The PDK used here is ASAP7 with modified .lib files: the timing, capacitance and power values were changed, while the .lef, .gds and wire RC files are unchanged. All results below are for the modified .lib, and differ from what the original PDK gives.

[config.mk]
export PLATFORM = asap7
export DESIGN_NAME = freq_counter_mc
export DESIGN_NICKNAME = d
export VERILOG_FILES = /design/src/rtl/freq_counter_pkg.sv /design/src/rtl/freq_edge_counter.sv /design/src/rtl/freq_counter_mc.sv
export SDC_FILE = /design/constraint.sdc
export NUM_CORES = 1
export LEC_CHECK = 0
export BUFFER_PORTS_ARGS = -buffer_cell BUFx2_ASAP7_75t_R
export CORE_ASPECT_RATIO = 0.7
export CORE_MARGIN = 1
export CORE_UTILIZATION = 40
export CORNER = WC
export DETAILED_ROUTE_END_ITERATION = 16
export GPL_TIMING_DRIVEN = 1
export PLACE_DENSITY_LB_ADDON = 0.2
export SYNTH_ARGS = -nofsm -noshare
export SYNTH_HDL_FRONTEND = slang
export SYNTH_SLANG_ARGS = --single-unit
export WC_NLDM_LIB_FILES = /design/modified/asap7sc7p5t_AO_RVT_SS_nldm_211120.lib /design/modified/asap7sc7p5t_INVBUF_RVT_SS_nldm_220122.lib /design/modified/asap7sc7p5t_OA_RVT_SS_nldm_211120.lib /design/modified/asap7sc7p5t_SIMPLE_RVT_SS_nldm_211120.lib /design/modified/asap7sc7p5t_SEQ_RVT_SS_nldm_220123.lib
[constraint.sdc]
# times in ps, capacitances in fF
create_clock -name clk -period 2050 [get_ports clk]
set_input_delay 205 -clock clk [delete_from_list [all_inputs] [get_ports clk]]
set_output_delay 205 -clock clk [all_outputs]
set_load 1 [all_outputs]
[src/rtl/freq_counter_pkg.sv]
// Shared types and constants for the multi-channel frequency counter:
// FSM state encoding, gate-shift width and the 7-segment decode table.
package freq_counter_pkg;

  typedef enum logic [1:0] {
    ST_IDLE  = 2'd0,
    ST_GATE  = 2'd1,
    ST_LATCH = 2'd2
  } state_t;

  localparam int GATE_SHIFT_W = 2;
  localparam int BCD_DIGITS   = 6;
  localparam int DD_MAX_BITS  = 20;
  localparam int SCAN_W       = 16;

  // Active-low segments, bit 0 = a ... bit 6 = g.
  localparam logic [6:0] SEG_BLANK = 7'h7F;
  localparam logic [6:0] SEG_DASH  = 7'h3F;
  localparam logic [6:0] SEG_DIGIT [10] = '{
    7'h40, 7'h79, 7'h24, 7'h30, 7'h19, 7'h12, 7'h02, 7'h78, 7'h00, 7'h10
  };

  function automatic logic [6:0] seg_decode(input logic [3:0] d);
    if (d > 4'd9) return SEG_BLANK;
    return SEG_DIGIT[d];
  endfunction

  // Double-dabble correction step: add 3 to every BCD nibble that is 5 or more.
  function automatic logic [23:0] bcd_adjust(input logic [23:0] bcd);
    logic [23:0] r;
    r = bcd;
    for (int i = 0; i < BCD_DIGITS; i++) begin
      if (r[i*4 +: 4] >= 4'd5) r[i*4 +: 4] = r[i*4 +: 4] + 4'd3;
    end
    return r;
  endfunction

endpackage

[src/rtl/freq_edge_counter.sv]
// One measurement channel: 2-flop synchronizer, rising-edge detector and a
// saturating edge counter with synchronous clear and count enable.
module freq_edge_counter #(
  parameter int CNT_W = 24
) (
  input  logic             clk,
  input  logic             rst,
  input  logic             freq_in,
  input  logic             count_en,
  input  logic             clr,
  output logic [CNT_W-1:0] count,
  output logic             sat
);

  // [0],[1] synchronize; [2] holds the previous synchronized level.
  logic [2:0] sync_q;
  logic       edge_det;

  // NOTE: sequential state uses non-blocking assignments so every flop samples
  // the pre-edge value of its neighbour; blocking here would collapse the chain.
  always_ff @(posedge clk) begin
    if (rst) sync_q <= '0;
    else     sync_q <= {sync_q[1:0], freq_in};
  end

  assign edge_det = sync_q[1] & ~sync_q[2];

  always_ff @(posedge clk) begin
    if (rst || clr) begin
      count <= '0;
      sat   <= 1'b0;
    end else if (count_en && edge_det) begin
      if (&count) sat   <= 1'b1;
      else        count <= count + 1'b1;
    end
  end

endmodule

[src/rtl/freq_counter_mc.sv]
// Multi-channel gated frequency counter with optional 6-digit 7-segment
// display path, compiled in when FREQ_COUNTER_SEG_EN is defined.
module freq_counter_mc
  import freq_counter_pkg::*;
#(
  parameter int NUM_CH      = 4,
  parameter int CNT_W       = 24,
  parameter int GATE_CYCLES = 50_000_000,
  localparam int SEL_W      = (NUM_CH > 1) ? $clog2(NUM_CH) : 1
) (
  input  logic                    clk,
  input  logic                    rst,
  input  logic [NUM_CH-1:0]       freq_in,
  input  logic                    enable,
  input  logic                    single_shot,
  input  logic [GATE_SHIFT_W-1:0] gate_sel,
  input  logic [SEL_W-1:0]        ch_sel,
  output logic [CNT_W-1:0]        count_out,
  output logic                    count_valid,
  output logic [NUM_CH-1:0]       overflow,
  output logic                    busy,
  output logic [6:0]              segment_output,
  output logic [5:0]              anode_common,
  output logic [2:0]              led_status
);

  localparam longint unsigned MAX_GATE = longint'(GATE_CYCLES) << (2**GATE_SHIFT_W - 1);
  localparam int GATE_W = $clog2(MAX_GATE);

  state_t              state, next_state;
  logic [GATE_W-1:0]   gate_cnt;
  logic                ss_q;
  logic                gate_open, latch_now;
  logic [CNT_W-1:0]    cnt [NUM_CH];
  logic [NUM_CH-1:0]   sat;
  logic [CNT_W-1:0]    result [NUM_CH];
  logic [20:0]         stretch_q;

  always_ff @(posedge clk) begin
    if (rst) state <= ST_IDLE;
    else     state <= next_state;
  end

  // NOTE: every always_comb output gets a default first so no path can leave
  // it unassigned and infer a latch.
  always_comb begin
    next_state = state;
    case (state)
      ST_IDLE:  if (enable) next_state = ST_GATE;
      ST_GATE:  if (gate_cnt == '0) next_state = ST_LATCH;
      ST_LATCH: next_state = (enable && !ss_q) ? ST_GATE : ST_IDLE;
      default:  next_state = ST_IDLE;
    endcase
  end

  always_comb begin
    gate_open = (state == ST_GATE);
    latch_now = (state == ST_LATCH);
  end

  assign busy = gate_open;

  // Gate length and mode are captured only on entry to GATE.
  always_ff @(posedge clk) begin
    if (rst) begin
      gate_cnt <= '0;
      ss_q     <= 1'b1;
    end else if (next_state == ST_GATE && state != ST_GATE) begin
      gate_cnt <= (GATE_W'(GATE_CYCLES) << gate_sel) - GATE_W'(1);
      ss_q     <= single_shot;
    end else if (gate_open && gate_cnt != '0) begin
      gate_cnt <= gate_cnt - GATE_W'(1);
    end
  end

  for (genvar g = 0; g < NUM_CH; g++) begin : g_ch
    freq_edge_counter #(.CNT_W(CNT_W)) u_cnt (
      .clk      (clk),
      .rst      (rst),
      .freq_in  (freq_in[g]),
      .count_en (gate_open),
      .clr      (latch_now),
      .count    (cnt[g]),
      .sat      (sat[g])
    );
  end

  // NOTE: the result array is a handful of flops rather than a RAM, so it is
  // reset explicitly and count_out reads 0 straight after reset.
  always_ff @(posedge clk) begin
    if (rst) begin
      for (int i = 0; i < NUM_CH; i++) result[i] <= '0;
      overflow    <= '0;
      count_valid <= 1'b0;
    end else begin
      count_valid <= latch_now;
      if (latch_now) begin
        for (int i = 0; i < NUM_CH; i++) result[i] <= cnt[i];
        overflow <= sat;
      end
    end
  end

  always_comb begin
    count_out = '0;
    for (int i = 0; i < NUM_CH; i++)
      if (SEL_W'(i) == ch_sel) count_out = result[i];
  end

  always_ff @(posedge clk) begin
    if (rst)                  stretch_q <= '0;
    else if (count_valid)     stretch_q <= 21'h100000;
    else if (stretch_q != '0) stretch_q <= stretch_q - 21'd1;
  end

  assign led_status = {|overflow, count_valid | (stretch_q != '0), gate_open};

`ifdef FREQ_COUNTER_SEG_EN
  localparam int DD_BITS = (CNT_W < DD_MAX_BITS) ? CNT_W : DD_MAX_BITS;

  logic [DD_BITS-1:0]      dd_bin;
  logic [23:0]             dd_bcd, dd_adj, disp_bcd;
  logic [4:0]              dd_left;
  logic                    sel_ovf, ovf_pend, disp_ovf, disp_on;
  logic [SCAN_W-1:0]       scan_div;
  logic [2:0]              digit_idx;
  logic [3:0]              cur_digit;
  logic                    lead_blank;

  always_comb begin
    sel_ovf = 1'b0;
    for (int i = 0; i < NUM_CH; i++)
      if (SEL_W'(i) == ch_sel) sel_ovf = overflow[i];
  end

  assign dd_adj = bcd_adjust(dd_bcd);

  // One binary bit shifted into the BCD register per cycle.
  always_ff @(posedge clk) begin
    if (rst) begin
      dd_bin   <= '0;
      dd_bcd   <= '0;
      dd_left  <= '0;
      disp_bcd <= '0;
      ovf_pend <= 1'b0;
      disp_ovf <= 1'b0;
      disp_on  <= 1'b0;
    end else if (count_valid) begin
      dd_bin   <= count_out[DD_BITS-1:0];
      dd_bcd   <= '0;
      dd_left  <= 5'(DD_BITS);
      ovf_pend <= sel_ovf;
    end else if (dd_left != '0) begin
      {dd_bcd, dd_bin} <= {dd_adj, dd_bin} << 1;
      dd_left          <= dd_left - 5'd1;
      if (dd_left == 5'd1) begin
        disp_bcd <= {dd_adj[22:0], dd_bin[DD_BITS-1]};
        disp_ovf <= ovf_pend;
        disp_on  <= 1'b1;
      end
    end
  end

  always_ff @(posedge clk) begin
    if (rst) begin
      scan_div  <= '0;
      digit_idx <= '0;
    end else begin
      scan_div <= scan_div + 1'b1;
      if (&scan_div) digit_idx <= (digit_idx == 3'd5) ? 3'd0 : digit_idx + 3'd1;
    end
  end

  always_comb begin
    cur_digit  = disp_bcd[digit_idx*4 +: 4];
    lead_blank = (digit_idx != 3'd0) && ((disp_bcd >> {digit_idx, 2'b00}) == 24'd0);
  end

  always_ff @(posedge clk) begin
    if (rst) begin
      segment_output <= SEG_BLANK;
      anode_common   <= 6'h3F;
    end else begin
      anode_common <= ~(6'd1 << digit_idx);
      if (!disp_on || (lead_blank && !disp_ovf)) segment_output <= SEG_BLANK;
      else if (disp_ovf)                         segment_output <= SEG_DASH;
      else                                       segment_output <= seg_decode(cur_digit);
    end
  end
`else
  assign segment_output = 7'h7F;
  assign anode_common   = 6'h3F;
`endif

endmodule

[asap7_excerpts/config.mk]
# From asap7/config.mk (excerpt)
# A value set with ?= is a default, which the design's own settings replace.
export DONT_USE_CELLS          = *x1p*_ASAP7* *xp*_ASAP7*
export DONT_USE_CELLS          += SDF* ICG*
export IO_PLACER_H             ?= M4
export IO_PLACER_V             ?= M5
export PLACE_DENSITY ?= 0.60
export MIN_ROUTING_LAYER       ?= M2
export MIN_CLK_ROUTING_LAYER   ?= M4
export MAX_ROUTING_LAYER       ?= M7
[asap7_excerpts/tech.lef]
# From asap7/lef/asap7_tech_1x_201209.lef (excerpt)
LAYER M1
  TYPE ROUTING ;
  DIRECTION VERTICAL ;
  PITCH 0.036 ;
  WIDTH 0.018 ;
END M1
LAYER M2
  TYPE ROUTING ;
  DIRECTION HORIZONTAL ;
  WIDTH 0.018 ;
  PITCH 0.045 0.036 ;
END M2
LAYER M3
  TYPE ROUTING ;
  DIRECTION VERTICAL ;
  PITCH 0.036 ;
  WIDTH 0.018 ;
END M3
LAYER M4
  TYPE ROUTING ;
  DIRECTION HORIZONTAL ;
  PITCH 0.048 ;
  WIDTH 0.024 ;
END M4
LAYER M5
  TYPE ROUTING ;
  DIRECTION VERTICAL ;
  PITCH 0.048 ;
  WIDTH 0.024 ;
END M5
LAYER M6
  TYPE ROUTING ;
  DIRECTION HORIZONTAL ;
  PITCH 0.064 ;
  WIDTH 0.032 ;
END M6
LAYER M7
  TYPE ROUTING ;
  DIRECTION VERTICAL ;
  PITCH 0.064 ;
  WIDTH 0.032 ;
  TYPE ROUTING ;
  DIRECTION VERTICAL ;
END M7
# From asap7/lef/asap7sc7p5t_28_R_1x_220121a.lef (excerpt)
SITE asap7sc7p5t
  CLASS CORE ;
  SIZE 0.054 BY 0.270 ;
END asap7sc7p5t
[asap7_excerpts/setRC.tcl]
# From asap7/setRC.tcl (excerpt)
# kohm/um and fF/um, for estimates until the routed wires are extracted.
set_layer_rc -layer M2 -resistance 4.62311E-02 -capacitance 1.84542E-01
set_layer_rc -layer M3 -resistance 3.63251E-02 -capacitance 1.53955E-01
set_layer_rc -layer M4 -resistance 2.03083E-02 -capacitance 1.89434E-01
set_layer_rc -layer M5 -resistance 1.93005E-02 -capacitance 1.71593E-01
set_layer_rc -layer M6 -resistance 1.18619E-02 -capacitance 1.76146E-01
set_layer_rc -layer M7 -resistance 1.25311E-02 -capacitance 1.47030E-01
set_wire_rc -signal -resistance 3.23151E-02 -capacitance 1.73323E-01
set_wire_rc -clock -resistance 5.13971E-02 -capacitance 1.44549E-01
[asap7_excerpts/modified/cells.lib]
/* modified .lib (not the original values) */
/* Excerpt of the modified library that the flow read. Cells: for some kinds of gate, the type with
   the most instances after synthesis (run 1). Some cells of the worst setup path after synthesis
   (run 1) are included. Some of that path's arcs have their delay table, with only the index points
   near the path's slews and loads. Where several tables fit an arc's edges, the slowest sets its
   delay; tables that set no delay on this path are left out. Further tables are examples, with
   their first few index points only. Units and nominal conditions, the same in each file, are given
   once. Other cells, attributes and tables are omitted. */
/* /design/modified/asap7sc7p5t_AO_RVT_SS_nldm_211120.lib (modified) */
library (asap7sc7p5t_AO_RVT_SS_nldm_211120) {
  delay_model : table_lookup;
  capacitive_load_unit (1,ff);
  leakage_power_unit : "1pW";
  time_unit : "1ps";
  voltage_unit : "1V";
  nom_voltage : 0.63;
  lu_table_template (delay_template_7x7_x1) {
    variable_1 : input_net_transition;
    variable_2 : total_output_net_capacitance;
  }
  cell (AO21x1_ASAP7_75t_R) {
    area : 0.08748;
    leakage_power () {
      value : 2568.87;
    }
    pin (Y) {
      direction : output;
      function : "(A1 * A2) + (B)";
      max_capacitance : 46.08;
      timing () {
        related_pin : "A1";
        timing_sense : positive_unate;
        timing_type : combinational;
        cell_rise (delay_template_7x7_x1) {
          index_1 ("5, 10");
          index_2 ("0.72, 1.44");
          values ( \
            "41.4564, 50.278", \
            "43.5778, 52.4047" \
          );
        }
      }
    }
    pin (A1) {
      direction : input;
      capacitance : 0.452765;
    }
    pin (A2) {
      direction : input;
      capacitance : 0.464862;
    }
    pin (B) {
      direction : input;
      capacitance : 0.465644;
    }
  }
}
/* /design/modified/asap7sc7p5t_INVBUF_RVT_SS_nldm_220122.lib (modified) */
library (asap7sc7p5t_INVBUF_RVT_SS_nldm_211120) {
  lu_table_template (delay_template_7x7_x1) {
    variable_1 : input_net_transition;
    variable_2 : total_output_net_capacitance;
  }
  power_lut_template (power_template_7x7_x1) {
    variable_1 : input_transition_time;
    variable_2 : total_output_net_capacitance;
  }
  cell (BUFx2_ASAP7_75t_R) {
    area : 0.0729;
    leakage_power () {
      value : 3055.16;
    }
    pin (Y) {
      direction : output;
      function : "A";
      max_capacitance : 92.16;
      internal_power () {
        related_pin : "A";
        rise_power (power_template_7x7_x1) {
          index_1 ("5, 10");
          index_2 ("1.44, 2.88, 5.76");
          values ( \
            "0.0944845, 0.098788, 0.102156", \
            "0.0931783, 0.0973376, 0.100741" \
          );
        }
      }
    }
    pin (A) {
      direction : input;
      capacitance : 0.471045;
    }
  }
  cell (BUFx3_ASAP7_75t_R) {
    area : 0.08748;
    pin (Y) {
      direction : output;
      function : "A";
      max_capacitance : 92.16;
      timing () {
        related_pin : "A";
        timing_sense : positive_unate;
        timing_type : combinational;
        cell_fall (delay_template_7x7_x1) {
          index_1 ("40, 80, 160");
          index_2 ("2.88, 5.76");
          values ( \
            "61.009, 69.5788", \
            "77.4941, 86.4392", \
            "98.9396, 108.743" \
          );
        }
      }
    }
    pin (A) {
      direction : input;
      capacitance : 0.546568;
    }
  }
  cell (INVx1_ASAP7_75t_R) {
    area : 0.04374;
    leakage_power () {
      value : 622.299;
    }
    pin (Y) {
      direction : output;
      function : "!A";
      max_capacitance : 46.08;
      timing () {
        related_pin : "A";
        timing_sense : negative_unate;
        timing_type : combinational;
        cell_rise (delay_template_7x7_x1) {
          index_1 ("5, 10");
          index_2 ("0.72, 1.44");
          values ( \
            "15.997, 23.5435", \
            "18.8459, 26.4444" \
          );
        }
      }
    }
    pin (A) {
      direction : input;
      capacitance : 0.399349;
    }
  }
}
/* /design/modified/asap7sc7p5t_OA_RVT_SS_nldm_211120.lib (modified) */
library (asap7sc7p5t_OA_RVT_SS_nldm_211120) {
  lu_table_template (delay_template_7x7_x1) {
    variable_1 : input_net_transition;
    variable_2 : total_output_net_capacitance;
  }
  power_lut_template (power_template_7x7_x1) {
    variable_1 : input_transition_time;
    variable_2 : total_output_net_capacitance;
  }
  cell (OA211x2_ASAP7_75t_R) {
    area : 0.11664;
    pin (Y) {
      direction : output;
      function : "(A1 * B * C) + (A2 * B * C)";
      max_capacitance : 92.16;
      timing () {
        related_pin : "B";
        timing_sense : positive_unate;
        timing_type : combinational;
        when : "(A1 * !A2 * C)";
        cell_rise (delay_template_7x7_x1) {
          index_1 ("20, 40, 80");
          index_2 ("1.44, 2.88, 5.76");
          values ( \
            "75.9357, 87.4686, 106.814", \
            "85.1103, 96.6077, 115.936", \
            "100.782, 112.436, 131.951" \
          );
        }
      }
    }
    pin (A1) {
      direction : input;
      capacitance : 0.407266;
    }
    pin (A2) {
      direction : input;
      capacitance : 0.433263;
    }
    pin (B) {
      direction : input;
      capacitance : 0.328448;
    }
    pin (C) {
      direction : input;
      capacitance : 0.33764;
    }
  }
  cell (OAI22x1_ASAP7_75t_R) {
    area : 0.1458;
    leakage_power () {
      value : 2481.4;
    }
    pin (Y) {
      direction : output;
      function : "(!A1 * !A2) + (!B1 * !B2)";
      max_capacitance : 46.08;
      internal_power () {
        related_pin : "B2";
        when : "(!A1 * A2 * !B1)";
        rise_power (power_template_7x7_x1) {
          index_1 ("5, 10, 20");
          index_2 ("0.72, 1.44");
          values ( \
            "0.21044, 0.211106", \
            "0.207874, 0.208215", \
            "0.205728, 0.205001" \
          );
        }
      }
    }
    pin (A1) {
      direction : input;
      capacitance : 0.887736;
    }
    pin (A2) {
      direction : input;
      capacitance : 1.01231;
    }
    pin (B1) {
      direction : input;
      capacitance : 0.810157;
    }
    pin (B2) {
      direction : input;
      capacitance : 0.934623;
    }
  }
}
/* /design/modified/asap7sc7p5t_SIMPLE_RVT_SS_nldm_211120.lib (modified) */
library (asap7sc7p5t_SIMPLE_RVT_SS_nldm_211120) {
  lu_table_template (delay_template_7x7_x1) {
    variable_1 : input_net_transition;
    variable_2 : total_output_net_capacitance;
  }
  cell (AND3x1_ASAP7_75t_R) {
    area : 0.08748;
    leakage_power () {
      value : 2518.03;
    }
    pin (Y) {
      direction : output;
      function : "(A * B * C)";
      max_capacitance : 46.08;
      timing () {
        related_pin : "A";
        timing_sense : positive_unate;
        timing_type : combinational;
        cell_rise (delay_template_7x7_x1) {
          index_1 ("5, 10");
          index_2 ("0.72, 1.44, 2.88");
          values ( \
            "44.6609, 52.7854, 66.8802", \
            "46.3467, 54.4233, 68.5584" \
          );
        }
      }
    }
    pin (A) {
      direction : input;
      capacitance : 0.510261;
    }
    pin (B) {
      direction : input;
      capacitance : 0.475354;
    }
    pin (C) {
      direction : input;
      capacitance : 0.474619;
    }
  }
  cell (NAND2x1_ASAP7_75t_R) {
    area : 0.08748;
    leakage_power () {
      value : 1417.66;
    }
    pin (Y) {
      direction : output;
      function : "(!A) + (!B)";
      max_capacitance : 46.08;
      timing () {
        related_pin : "A";
        timing_sense : negative_unate;
        timing_type : combinational;
        cell_rise (delay_template_7x7_x1) {
          index_1 ("5, 10, 20");
          index_2 ("0.72, 1.44, 2.88");
          values ( \
            "20.2289, 26.6432, 39.2016", \
            "22.4509, 28.9203, 41.5308", \
            "27.2317, 33.6619, 46.2727" \
          );
        }
      }
    }
    pin (A) {
      direction : input;
      capacitance : 0.749168;
    }
    pin (B) {
      direction : input;
      capacitance : 0.7488;
    }
  }
  cell (NOR2x1_ASAP7_75t_R) {
    area : 0.08748;
    leakage_power () {
      value : 1595.99;
    }
    pin (Y) {
      direction : output;
      function : "(!A * !B)";
      max_capacitance : 46.08;
      timing () {
        related_pin : "A";
        timing_sense : negative_unate;
        timing_type : combinational;
        cell_rise (delay_template_7x7_x1) {
          index_1 ("5, 10, 20");
          index_2 ("0.72, 1.44");
          values ( \
            "23.706, 31.6112", \
            "26.4806, 34.4444", \
            "31.2837, 39.3071" \
          );
        }
      }
    }
    pin (A) {
      direction : input;
      capacitance : 0.911999;
    }
    pin (B) {
      direction : input;
      capacitance : 0.926984;
    }
  }
  cell (OR3x1_ASAP7_75t_R) {
    area : 0.08748;
    leakage_power () {
      value : 2079.01;
    }
    pin (Y) {
      direction : output;
      function : "(A) + (B) + (C)";
      max_capacitance : 46.08;
    }
    pin (A) {
      direction : input;
      capacitance : 0.455819;
    }
    pin (B) {
      direction : input;
      capacitance : 0.424049;
    }
    pin (C) {
      direction : input;
      capacitance : 0.424482;
    }
  }
  cell (OR5x1_ASAP7_75t_R) {
    area : 0.11664;
    pin (Y) {
      direction : output;
      function : "(A) + (B) + (C) + (D) + (E)";
      max_capacitance : 46.08;
      timing () {
        related_pin : "E";
        timing_sense : positive_unate;
        timing_type : combinational;
        cell_fall (delay_template_7x7_x1) {
          index_1 ("40, 80, 160");
          index_2 ("0.72, 1.44");
          values ( \
            "135.162, 147.619", \
            "144.272, 156.681", \
            "155.095, 168.111" \
          );
        }
      }
    }
    pin (A) {
      direction : input;
      capacitance : 0.400938;
    }
    pin (B) {
      direction : input;
      capacitance : 0.360833;
    }
    pin (C) {
      direction : input;
      capacitance : 0.359551;
    }
    pin (D) {
      direction : input;
      capacitance : 0.360613;
    }
    pin (E) {
      direction : input;
      capacitance : 0.391486;
    }
  }
  cell (TIEHIx1_ASAP7_75t_R) {
    area : 0.04374;
    leakage_power () {
      value : 0.959242;
    }
    pin (H) {
      direction : output;
      function : "1";
    }
  }
  cell (XNOR2x2_ASAP7_75t_R) {
    area : 0.16038;
    leakage_power () {
      value : 4001.55;
    }
    pin (Y) {
      direction : output;
      function : "(A * B) + (!A * !B)";
      max_capacitance : 92.16;
      timing () {
        related_pin : "A";
        timing_sense : positive_unate;
        timing_type : combinational;
        when : "B";
        cell_rise (delay_template_7x7_x1) {
          index_1 ("5, 10");
          index_2 ("1.44, 2.88");
          values ( \
            "34.1595, 40.4636", \
            "35.5771, 41.8835" \
          );
        }
      }
    }
    pin (A) {
      direction : input;
      capacitance : 0.685665;
    }
    pin (B) {
      direction : input;
      capacitance : 0.652681;
    }
  }
}
/* /design/modified/asap7sc7p5t_SEQ_RVT_SS_nldm_220123.lib (modified) */
library (asap7sc7p5t_SEQ_RVT_SS_nldm_220123) {
  lu_table_template (delay_template_7x7) {
    variable_1 : input_net_transition;
    variable_2 : total_output_net_capacitance;
  }
  power_lut_template (passive_power_template_7x1) {
    variable_1 : input_transition_time;
  }
  cell (DFFHQNx1_ASAP7_75t_R) {
    area : 0.2916;
    leakage_power () {
      value : 4029.75;
    }
    pin (QN) {
      direction : output;
      function : "IQN";
      max_capacitance : 46.08;
      timing () {
        related_pin : "CLK";
        timing_sense : non_unate;
        timing_type : rising_edge;
        cell_fall (delay_template_7x7) {
          index_1 ("5, 10, 20");
          index_2 ("0.72, 1.44, 2.88, 5.76");
          values ( \
            "102.036, 114.332, 133.688, 161.866", \
            "104.719, 117.009, 136.384, 164.57", \
            "110.075, 122.365, 141.725, 169.923" \
          );
        }
      }
    }
    pin (CLK) {
      direction : input;
      capacitance : 0.352844;
      internal_power () {
        when : "(!D * !QN)";
        fall_power (passive_power_template_7x1) {
          index_1 ("5, 10, 20");
          values ( \
            "0.370068, 0.368343, 0.364984" \
          );
        }
      }
    }
    pin (D) {
      direction : input;
      capacitance : 0.414534;
    }
    ff (IQN,IQNN) {
      clocked_on : "CLK";
      next_state : "!D";
    }
  }
}
# results with the modified .lib
The excerpt's cells in the synthesized netlist (run 1)
Instances and area
  DFFHQNx1: number 266, total area 77.566 µm²
  INVx1: number 112, total area 4.899 µm²
  BUFx2: number 96, total area 6.998 µm²
  OAI22x1: number 86, total area 12.539 µm²
  AO21x1: number 79, total area 6.911 µm²
  AND3x1: number 72, total area 6.299 µm²
  NOR2x1: number 57, total area 4.986 µm²
  NAND2x1: number 56, total area 4.899 µm²
  OR3x1: number 51, total area 4.461 µm²
  OA211x2: number 42, total area 4.899 µm²
  XNOR2x2: number 28, total area 4.491 µm²
  OR5x1: number 9, total area 1.050 µm²
  BUFx3: number 7, total area 0.612 µm²
  TIEHIx1: number 1, total area 0.044 µm²
  types not in the excerpt (23): number 329, total area 37.237 µm²
  all cells: number 1291, total area 177.891 µm²

Worst setup path after synthesis (run 1), arc by arc
OpenSTA, ideal clock, no wires.
Start of the path
  kind: register to register
  clock arrival at the launching flip-flop: 0.0 ps
Arc by arc
  DFFHQNx1: timing arc CLK -> QN, transitions rise -> fall, slew at the input 0.0 ps, load 2.61 fF, cell delay 127.4 ps, arrival at the output 127.4 ps
  OR3x2: timing arc A -> Y, transitions fall -> fall, slew at the input 77.3 ps, load 1.21 fF, cell delay 120.9 ps, arrival at the output 248.3 ps
  OR5x1: timing arc E -> Y, transitions fall -> fall, slew at the input 40.6 ps, load 0.55 fF, cell delay 132.3 ps, arrival at the output 380.6 ps
  BUFx3: timing arc A -> Y, transitions fall -> fall, slew at the input 43.8 ps, load 3.67 fF, cell delay 65.0 ps, arrival at the output 445.6 ps
  OR3x2: timing arc B -> Y, transitions fall -> fall, slew at the input 31.0 ps, load 2.69 fF, cell delay 113.1 ps, arrival at the output 558.7 ps
  OR3x1: timing arc A -> Y, transitions fall -> fall, slew at the input 52.6 ps, load 1.04 fF, cell delay 95.5 ps, arrival at the output 654.1 ps
  BUFx6f: timing arc A -> Y, transitions fall -> fall, slew at the input 41.9 ps, load 6.43 fF, cell delay 60.7 ps, arrival at the output 714.9 ps
  OAI21x1: timing arc A2 -> Y, transitions fall -> rise, slew at the input 28.4 ps, load 0.33 fF, cell delay 31.8 ps, arrival at the output 746.7 ps
  OA211x2: timing arc B -> Y, transitions rise -> rise, slew at the input 53.6 ps, load 0.55 fF, cell delay 83.3 ps, arrival at the output 829.9 ps
  BUFx3: timing arc A -> Y, transitions rise -> rise, slew at the input 30.0 ps, load 0.41 fF, cell delay 42.0 ps, arrival at the output 872.0 ps
End of the path
  arrival time: 872.0 ps
  required time: 2007.6 ps
  path slack: 1135.7 ps

# results with the modified .lib
==> out/results.tsv, run 1 <==
stage	metric	value	unit
placement	io_buffers	44	
global_route	grt.total_usage	0.0752	
clocking	root_buffer	BUFx8	
clocking	numCtsBuffers	17	
layout	area_growth	5.43	%
critical_path	cp_num_cells	6	
clocking	cts_resized	0	
sta	finalSetupViolations	0	
critical_path	slowest_stage	DFFHQNx1	
global_route	grt_pass1_vias	10204	
synthesis	ys.flop_type	DFFHQNx1	
pwr	power_leakage	3060	nW
sta	maxSlewViolCount	0	
die	die_h	19.6	µm
layout	antenna_cells	0	
detailed_routing	drc_errors	0	
synthesis	yosysTopAreaCellShare	0.436	
clocking	path_clk_slew	33	ps
critical_path	crit_buf_inv	1	
synthesis	synth-seq-area-share	0.436	
sta	fin_crit	1018	ps
critical_path	cp_cell_sequence	AND5x1 > AND4x1 > AND4x1 > AND2x2 > NAND2x1 > BUFx2	
synthesis	yosys.cell_count.top_type	DFFHQNx1	
global_route	grt_pass1_wl	5270	µm
sta	worstMarginPinSlew	261	ps
worst_hold_path	worstHoldPathType	in2reg	
placement	gp_congestion	0.565	
critical_path	slowest_delay	150	ps
synthesis	yosysWarnings	1	
synthesis	synthAdderAreaFrac	0	
detailed_routing	via_per_inst	7.83	
sta	slew_headroom	0.183	
clocking	cts.path.max_buffers	3	
detailed_routing	routed-wl-m3	1490	µm
critical_path	cp-endpoint	led_status[1]	
global_route	grt_max_degree	57	
critical_path	path_delay_family	simple AND/OR/NAND/NOR gates	
placement	placed_cells	1424	
clocking	htree_levels	1	
detailed_routing	first_pass_iters	4	
synthesis	syn_inst	1291	
detailed_routing	num_vias	11383	
synthesis	synth_comb_area_leader	compound AO/OA/AOI/OAI gates	
critical_path	path_class	reg2out	
synthesis	yosysUniqueCellTypes	37	
worst_hold_path	hp-start	freq_in[2]	
detailed_routing	drt_iter0_drc	361	
die	std_cell_rows	65	
sta	rsz0062_at_grt	false	
clocking	cts_post_setup_buffers_inserted	0	
flow_run	drv_cap	0	
sta	setup_tns	0	ps
pwr	powerDensity	1180	nW/µm²
die	initial_core_util	0.403	
clocking	cts_hold_buf	0	
critical_path	ff2ff_path_depth	6	
critical_path	crit_arrival	813	ps
sta	timing.final.crit_share	0.496	
layout	layoutNonFillerInstCount	1454	
synthesis	postSynthAreaPerCell	0.138	µm²
outcome	run_status	finished clean	
synthesis	ys_top_cells_by_count	266 x DFFHQNx1, 112 x INVx1, 96 x BUFx2	
critical_path	cp-end-kind	output pin	
placement	hpwlAfterDp	2370	µm
critical_path	cp-start-kind	flip-flop	
detailed_routing	ant_nets	0	
critical_path	rr_startpoint	state[1]$_SDFF_PP0_	
synthesis	synth-simple-area-share	0.219	
layout	fin_nets	1292	
die	core	442	µm²
synthesis	synth_seq_cells	266	
detailed_routing	wl_per_cell	2.32	µm
clocking	clock_sinks	266	
detailed_routing	wl_m4	192	µm
critical_path	worstSetupStartpoint	stretch_q[6]$_SDFFE_PP0P_	
synthesis	synth-compound-area-share	0.233	
synthesis	syn_area	178	µm²
synthesis	synthXorXnorAreaFrac	0.0388	
layout	fin_util	0.425	
sta	clock_skew	18.4	ps
critical_path	crit_fanout	7	
layout	fillers	2111	
synthesis	synth_async_sr_flop_share	0	
detailed_routing	wl_m2	1620	µm
critical_path	worstPathRequired	1845	ps
die	io_pins	58	
critical_path	crit_top_cell	AND4x1	
die	dieWidth	27.2	µm
synthesis	yosysTopAreaCell	DFFHQNx1	
global_route	grt_overflow	0	
die	die-area	534	µm²
sta	fmax	0.983	GHz
layout	layout-drive-gt1-share	0.241	
clocking	clock_latency	197	ps
clocking	cts_tree	built	
critical_path	regToRegEndpoint	g_ch[0].u_cnt.count[0]$_SDFFE_PP0P_	
pwr	total_power	0.221	mW
sta	hold_viol_final	0	
critical_path	reg2reg_slack	1064	ps
detailed_routing	wirelength	3380	µm
pwr	ir_worst_vdd	0.457	mV
synthesis	ys_top_cells_by_area	DFFHQNx1 44%, OAI22x1 7.0%, BUFx2 3.9%, AO21x1 3.9%, AND3x1 3.5%	
==> cell families after synthesis <==
| logic type | count (synthesis) |
|---|---|
| AO/OA/AOI/OAI | 347 |
| XOR/XNOR | 43 |
| buffers and inverters | 218 |
| flip-flops | 266 |
| other | 1 |
| AND/OR/NAND/NOR | 416 |
==> power breakdown <==
part / switching (mW) / internal, mW / leakage (nW)
Sequential: 0.00418 / 0.105 / 872
Combinational: 0.0178 / 0.0186 / 1970
Clock: 0.0385 / 0.0340 / 216
Total: 0.0604 / 0.158 / 3060
==> area by class of cell <==
class / instances / area (µm²) / share of cell area
clock buffers: 21 / 5.74 / 0.0306
clock inverters: 9 / 1.41 / 0.00754
inverters: 112 / 4.91 / 0.0262
multi-input cells: 806 / 87.3 / 0.466
flip-flops and latches: 266 / 77.6 / 0.414
well taps: 163 / 4.75 / 0.0253
tie cells: 13 / 0.569 / 0.00303
repair buffers: 64 / 5.23 / 0.0279
==> through the flow <==
| step | hold slack [ps] | instance area (µm²) | worst slack [ps] |
|---|---|---|---|
| after floorplan | 117 | 178 | 1136 |
| after global placement | 118 | 180 | 969 |
| after detailed placement | 117 | 180 | 972 |
| after CTS | 45.6 | 188 | 1019 |
| after global routing | 40.2 | 188 | 991 |
| final | 53.8 | 188 | 1032 |
==> how the worst min path moves through the flow <==
stage	end	slack (ps)	cells after the start
floorplan	g_ch[0].u_cnt.sync_q[1]$_SDFF_PP0_	117	1
global placement	g_ch[0].u_cnt.sync_q[1]$_SDFF_PP0_	118	1
detailed placement	g_ch[1].u_cnt.sync_q[1]$_SDFF_PP0_	117	1
CTS	g_ch[2].u_cnt.sync_q[0]$_SDFF_PP0_	46	2
global route	g_ch[2].u_cnt.sync_q[0]$_SDFF_PP0_	40	2
finish	g_ch[2].u_cnt.sync_q[0]$_SDFF_PP0_	54	2
==> worst reg2reg max path, stage by stage (launching register included) <==
cell,delay [ps]
DFFHQNx1,174
INVx1,93
AO21x2,147
BUFx6f,158
BUFx3,224
NOR2x1,94
OA21x2,81
==> routing by layer <==
| metal | GRT usage | up-vias | share of wire |
|---|---|---|---|
| M1 | - | 4473 | - |
| M2 | 0.207 | 6370 | 0.48 |
| M3 | 0.134 | 465 | 0.44 |
| M4 | 0.0136 | 75 | 0.057 |
| M5 | 0.0129 | 0 | 0.025 |
| M6 | 0 | 0 | 0 |
| M7 | 0 | - | 0 |
==> flip-flops by register name (all words and copies together), names as in the netlist <==
signal and count:
count_valid 1, g_ch.u_cnt.count 96, g_ch.u_cnt.sat 4, g_ch.u_cnt.sync_q 12, gate_cnt 29, overflow 4
result 96, ss_q 1, state 2, stretch_q 21
==> cell usage in the layout (no fill, tap or decap), types with 27 or more instances in the layout <==
cell / instances
AOI21x1: 30
DFFHQNx1: 266
OA21x2: 40
NOR2x1: 57
AO21x1: 78
INVx1: 112
OA211x2: 42
OR4x1: 32
XNOR2x2: 28
OR3x1: 51
AND4x1: 27
AND3x1: 72
BUFx2: 43
NAND2x1: 56
OAI22x1: 86
OAI21x1: 35
AND2x2: 65
Power figures use the tool's default switching activity.
==> run 2: changes to the inputs <==
- clock period: 2050 -> 1040 ps (I/O delays scaled with it)
# results with the modified .lib
==> run 2 against run 1 <==
Combinational power increased by 95%. Core utilization increased by 0.21 points. Final area up 0.50%. First-iteration DRC count down 32%. Critical path depth is the same. Clock-buffer cell count up 1. Die area is the same. Cell count rose by 0.62%. Critical endpoint is now g_ch[0].u_cnt.count[17]$_SDFFE_PP0P_. Largest power group unchanged. Highest routed layer unchanged.
==> out/results.tsv, run 2 (synthesis gave the netlist of run 1 again) <==
stage	metric	value	unit	change
layout	seq_area	77.6	µm²	unchanged
die	die_h	19.6	µm	unchanged
layout	reg_top3	g_ch.u_cnt.count: 96 flops, result: 96 flops, gate_cnt: 29 flops		unchanged
placement	hpwlAfterDp	2450	µm	was 2370 µm
detailed_routing	ant_nets	0		unchanged
layout	final_common_cell	DFFHQNx1		unchanged
layout	multi_input_area	87.3	µm²	unchanged
sta	fin_crit	951	ps	
layout	area_growth	5.96	%	was 5.43%
clocking	clock_latency	191	ps	was 197 ps
critical_path	crit_arrival	1104	ps	was 813 ps
sta	clock_skew	17.6	ps	was 18.4 ps
global_route	grt_max_degree	53		was 57
worst_hold_path	worstHoldPathType	in2reg		unchanged
die	io_pins	58		unchanged
die	std_cell_rows	65		unchanged
sta	rsz0062_at_grt	false		unchanged
clocking	numCtsBuffers	16		was 17
critical_path	path_class	reg2reg		was reg2out
layout	final_cell_mix	266 x DFFHQNx1, 111 x INVx1, 86 x OAI22x1		was 266 x DFFHQNx1, 112 x INVx1, 86 x OAI22x1
clocking	clock_sinks	266		unchanged
layout	antenna_cells	0		unchanged
detailed_routing	wirelength	3440	µm	was 3380 µm
clocking	cts_resized	0		unchanged
sta	timing.final.crit_share	0.915		
layout	fillers	2105		was 2111
outcome	run_status	finished clean		unchanged
placement	gp_congestion	0.569		was 0.565
detailed_routing	num_vias	11377		was 11383
detailed_routing	wl_per_cell	2.35	µm	was 2.32 µm
placement	io_buffers	44		unchanged
pwr	powerDensity	2290	nW/µm²	was 1180 nW/µm²
sta	hold_viol_final	0		unchanged
detailed_routing	drt_iter0_drc	245		was 361
clocking	path_clk_slew	33	ps	about the same
die	initial_core_util	0.403		unchanged
clocking	htree_levels	1		unchanged
detailed_routing	drc_errors	0		unchanged
detailed_routing	first_pass_iters	4		unchanged
sta	slew_headroom	0.180		was 0.183
layout	layout-drive-gt1-share	0.247		was 0.241
sta	setup_tns	0	ps	unchanged
detailed_routing	via_per_inst	7.78		was 7.83
pwr	power_leakage	3100	nW	was 3060 nW
die	dieWidth	27.2	µm	unchanged
pwr	ir_worst_vdd	1.23	mV	was 0.457 mV
die	die-area	534	µm²	unchanged
sta	fmax	1.05	GHz	
sta	fin_hold_ws	12.1	ps	was 53.8 ps
critical_path	crit_fanout	10		was 7
global_route	grt_overflow	0		unchanged
die	core	442	µm²	unchanged
critical_path	cp-start-kind	flip-flop		unchanged
flow_run	drv_cap	0		unchanged
layout	fin_nets	1305		was 1292
clocking	cts_tree	built		unchanged
clocking	root_buffer	BUFx8		unchanged
sta	worstMarginPinSlew	262	ps	was 261 ps
global_route	grt_pass1_wl	5310	µm	was 5270 µm
global_route	grt_pass1_vias	9909		was 10204
sta	maxSlewViolCount	0		unchanged
global_route	grt.total_usage	0.0761		was 0.0752
critical_path	worstPathRequired	1193	ps	was 1845 ps
critical_path	cp-end-kind	flip-flop		was output pin
sta	finalSetupViolations	0		unchanged
clocking	cts.path.max_buffers	3		unchanged
-- run 2: changes by cell type in the layout (fill, tap and decap cells not counted), moves of 2 or more --
cell and delta:
BUFx2 +10, BUFx10 +3, BUFx3 +3, BUFx8 -3, INVx5 -3, CKINVDCx5p33 +2
INVx4 -2
-- run 2: cell type report --
type,count,area share
tie cells,13,0.00302
well taps,163,0.0252
flip-flops and latches,266,0.412
multi-input cells,806,0.463
repair buffers,78,0.0338
inverters,112,0.0261
clock buffers,22,0.0333
clock inverters,3,0.00364
-- run 2: worst paths after layout --
path / from / end / slack (ps) / cells past startpoint
max reg2reg: g_ch[0].u_cnt.count[8]$_SDFFE_PP0P_ / g_ch[0].u_cnt.count[17]$_SDFFE_PP0P_ / 89 / 6
min: gate_sel[1] / gate_cnt[8]$_SDFFE_PP0P_ / 12 / 3
max: g_ch[0].u_cnt.count[8]$_SDFFE_PP0P_ / g_ch[0].u_cnt.count[17]$_SDFFE_PP0P_ / 89 / 6
min reg2reg: g_ch[0].u_cnt.sync_q[0]$_SDFF_PP0_ / g_ch[0].u_cnt.sync_q[1]$_SDFF_PP0_ / 111 / 1
-- run 2: repair_timing --
item                      in CTS  in global routing
hold endpoints to repair       6                  0
setup buffers                  0                  0
hold buffers                  10                  0
-- run 2: critical path, cell delays in order, from the launching register on --
cell and delay, ps:
DFFHQNx1 149, OR3x2 127, OR5x1 180, OR3x2 144, OR3x1 164, OAI21x1 57
OA211x2 93
-- run 2: where the power goes --
group	switching (mW)	internal (mW)	total, mW
combinational	0.0355	0.0371	0.0746
sequential	0.00825	0.207	0.216
clock	0.0714	0.0700	0.142
total	0.115	0.314	0.433
-- run 2: per-stage QoR --
step           std cells  power, mW  cell area [µm²]  setup WS [ps]  utilization
2_1_floorplan       1303      0.289              178            126            -
3_3_place_gp        1428      0.298              181            110        0.409
3_5_place_dp        1428      0.298              181            101        0.409
4_1_cts             1463      0.436              188           94.4        0.427
5_1_grt             1463      0.446              188           64.0        0.427
6_report            1463      0.433              188           88.7        0.427
-- run 2: routing by layer --
metal	GRT usage	routed length, µm	vias up
M5	0.0104	65	0
M3	0.124	1400	408
M4	0.0161	207	72
M7	0	0	-
M1	-	-	4495
M6	0	0	0
M2	0.224	1770	6402
==> run 3: changes to the inputs <==
- ABC_AREA: not set -> 1
# results with the modified .lib
==> run 3 against run 2 <==
Non-clock buffer count grew 4. Clock skew decreased by 0.91 ps. Register-to-register slack better by 73 ps. Via count is 14% higher. Combinational power grew 46%. Hold slack improved by 0.27 ps. Synthesized area rose by 18%. Setup slack got worse by 21 ps. Clock-buffer cell count shrank 2. Sequential share of layout area decreased by 6.3 points. Wire length rose by 19%. Core utilization up 0.30 points. Critical path type is now reg2out. Highest routed layer unchanged.
==> out/results.tsv, run 3 <==
stage	metric	value	unit	change
outcome	run_status	finished clean		unchanged
clocking	clock_latency	190	ps	was 191 ps
layout	area_growth	5.70	%	was 5.96%
sta	fin_crit	973	ps	was 951 ps
detailed_routing	routed-wl-m3	1690	µm	was 1400 µm
sta	maxSlewViolCount	0		unchanged
detailed_routing	first_pass_iters	4		unchanged
synthesis	yosysUniqueCellTypes	39		was 37
sta	finalSetupViolations	0		unchanged
global_route	grt_max_degree	66		was 53
clocking	htree_levels	1		unchanged
sta	setup_tns	0	ps	unchanged
detailed_routing	wl_per_cell	2.19	µm	was 2.35 µm
detailed_routing	num_vias	12985		was 11377
pwr	total_power	0.470	mW	was 0.433 mW
die	dieWidth	29.4	µm	was 27.2 µm
placement	placed_cells	1817		was 1428
clocking	cts.path.max_buffers	3		unchanged
clocking	cts_tree	built		unchanged
sta	timing.final.crit_share	0.935		was 0.915
synthesis	synth-seq-area-share	0.369		was 0.436
layout	layoutNonFillerInstCount	1860		was 1463
synthesis	ys_top_cells_by_area	DFFHQNx1 37%, NAND2x1 11%, XOR2x2 6.6%, INVx1 6.1%, AOI21x1 5.9%		was DFFHQNx1 44%, OAI22x1 7.0%, BUFx2 3.9%, AO21x1 3.9%, AND3x1 3.5%
layout	final_cell_mix	290 x INVx1, 267 x NAND2x1, 266 x DFFHQNx1		was 266 x DFFHQNx1, 111 x INVx1, 86 x OAI22x1
critical_path	worstPathRequired	936	ps	was 1193 ps
die	std_cell_rows	70		was 65
synthesis	yosysTopAreaCellShare	0.369		was 0.436
sta	fmax	1.03	GHz	was 1.05 GHz
critical_path	worstSetupStartpoint	stretch_q[0]$_SDFFE_PP0P_		was g_ch[0].u_cnt.count[8]$_SDFFE_PP0P_
worst_hold_path	worstHoldPathType	in2reg		unchanged
layout	final_common_cell	INVx1		was DFFHQNx1
critical_path	crit_arrival	869	ps	was 1104 ps
synthesis	synth_async_sr_flop_share	0		unchanged
synthesis	syn_area	210	µm²	was 178 µm²
detailed_routing	drc_errors	0		unchanged
pwr	powerDensity	2110	nW/µm²	was 2290 nW/µm²
detailed_routing	wl_m2	2030	µm	was 1770 µm
sta	hold_viol_final	0		unchanged
synthesis	syn_inst	1652		was 1291
critical_path	cp-end-kind	output pin		was flip-flop
pwr	ir_worst_vdd	1.45	mV	was 1.23 mV
global_route	grt_overflow	0		unchanged
layout	fin_nets	1686		was 1305
synthesis	yosys.cell_count.top_type	INVx1		was DFFHQNx1
global_route	grt.total_usage	0.0783		was 0.0761
detailed_routing	via_per_inst	6.98		was 7.78
detailed_routing	drt_iter0_drc	197		was 245
critical_path	crit_fanout	7		was 10
sta	clock_skew	16.7	ps	was 17.6 ps
critical_path	rr_startpoint	g_ch[1].u_cnt.count[1]$_SDFFE_PP0P_		was g_ch[0].u_cnt.count[8]$_SDFFE_PP0P_
clocking	clock_sinks	266		unchanged
clocking	numCtsBuffers	17		was 16
flow_run	drv_cap	0		unchanged
detailed_routing	highest_layer	M5		unchanged
synthesis	synth_seq_cells	266		unchanged
layout	layout-drive-gt1-share	0.180		was 0.247
worst_hold_path	hp-start	single_shot		was gate_sel[1]
pwr	power_leakage	3400	nW	was 3100 nW
sta	slew_headroom	0.135		was 0.180
placement	hpwlAfterDp	2980	µm	was 2450 µm
die	io_pins	58		unchanged
clocking	root_buffer	BUFx8		unchanged
detailed_routing	wirelength	4080	µm	was 3440 µm
synthesis	ys.flop_type	DFFHQNx1		unchanged
placement	gp_congestion	0.570		was 0.569
placement	io_buffers	44		unchanged
synthesis	postSynthAreaPerCell	0.127	µm²	was 0.138 µm²
sta	worstMarginPinSlew	277	ps	was 262 ps
layout	antenna_cells	0		unchanged
die	die_h	21.2	µm	was 19.6 µm
die	initial_core_util	0.407		was 0.403
critical_path	path_class	reg2out		was reg2reg
die	core	517	µm²	was 442 µm²
layout	reg_top3	g_ch.u_cnt.count: 96 flops, result: 96 flops, gate_cnt: 29 flops		unchanged
synthesis	yosysWarnings	1		unchanged
synthesis	ys_top_cells_by_count	292 x INVx1, 267 x NAND2x1, 266 x DFFHQNx1		was 266 x DFFHQNx1, 112 x INVx1, 96 x BUFx2
detailed_routing	wl_m4	285	µm	was 207 µm
critical_path	cp-start-kind	flip-flop		unchanged
clocking	path_clk_slew	34	ps	was 33 ps
global_route	grt_pass1_vias	11646		was 9909
die	die-area	623	µm²	was 534 µm²
detailed_routing	ant_nets	0		unchanged
synthesis	yosysTopAreaCell	DFFHQNx1		unchanged
global_route	grt_pass1_wl	6310	µm	was 5310 µm
## run 3: cell count changes after synthesis, sizes merged, moves of 33 or more
| cell | change |
|---|---|
| OAI22 | -63 |
| OA211 | -42 |
| AOI21 | +76 |
| AO21 | -33 |
| OR3 | -37 |
| NAND2 | +224 |
| XOR2 | +71 |
| INV | +193 |
| AND2 | -48 |
| AO22 | +80 |
| NAND3 | +57 |
## run 3: cells by family (layout without fill, tap and decap cells)
family | count (synthesis) | count (layout) | synth area share
AOI/OAI and AO/OA | 350 | 350 | 0.200
xor gates and xnor gates | 96 | 96 | 0.0732
buffers and inverters | 396 | 416 | 0.101
DFF | 266 | 266 | 0.369
other | 1 | 13 | 0.000208
and+or+nand+nor | 543 | 543 | 0.257
## run 3: cell type report
type	instances	area, µm²
multi-input combinational	989	112
tap	176	5.13
fill	2638	295
tie	13	0.569
clock buffer	20	5.57
sequential	266	77.6
timing repair buffer	82	6.75
inverter	305	13.9
clock inverter	9	1.30
## run 3: final timing paths
path | slack, ps | to | cells past startpoint
max | 67 | led_status[1] | 12
min | 12 | ss_q$_SDFFE_PP1P_ | 3
max reg2reg | 162 | g_ch[1].u_cnt.count[15]$_SDFFE_PP0P_ | 8
min reg2reg | 119 | g_ch[0].u_cnt.sync_q[1]$_SDFF_PP0_ | 1
## run 3: stage by stage
step / hold WS, ps / area [µm²] / utilization / setup slack (ps)
3_5_place_dp: 117 / 214 / 0.414 / 159
3_3_place_gp: 118 / 214 / 0.414 / 155
4_1_cts: 4.84 / 222 / 0.429 / 22.5
5_1_grt: 2.83 / 222 / 0.430 / -2.59
6_report: 12.4 / 222 / 0.430 / 67.4
2_1_floorplan: 117 / 211 / - / 250
## run 3: worst max-delay path, cell delays in order, from the launching register on
cell	delay, ps
DFFHQNx1	128
NAND2x1	48
INVx1	36
AND3x2	54
AND2x4	54
NAND3x1	46
NOR2x1	64
NAND2x1	47
INVx1	36
NAND3x1	41
INVx2	38
NAND2x1	30
BUFx2	57
## run 3: power breakdown
group	internal (mW)	switching (mW)	total [mW]
registers	0.210	0.00863	0.220
clock network	0.0645	0.0763	0.141
logic	0.0523	0.0549	0.109
## run 3: routing by layer
layer / global-route usage / vias up
M7: 0 / -
M1: - / 5269
M2: 0.223 / 7211
M3: 0.133 / 439
M5: 0.0107 / 0
M4: 0.0187 / 66
M6: 0 / 0
## run 3: repair_timing
action | CTS | global route
setup buffers | 1 | 3
pin swaps | 0 | 2
setup endpoints to repair | 1 | 1
endpoints found under the hold margin | 13 | 0
resized for setup | 0 | 1
hold buffers | 10 | 0
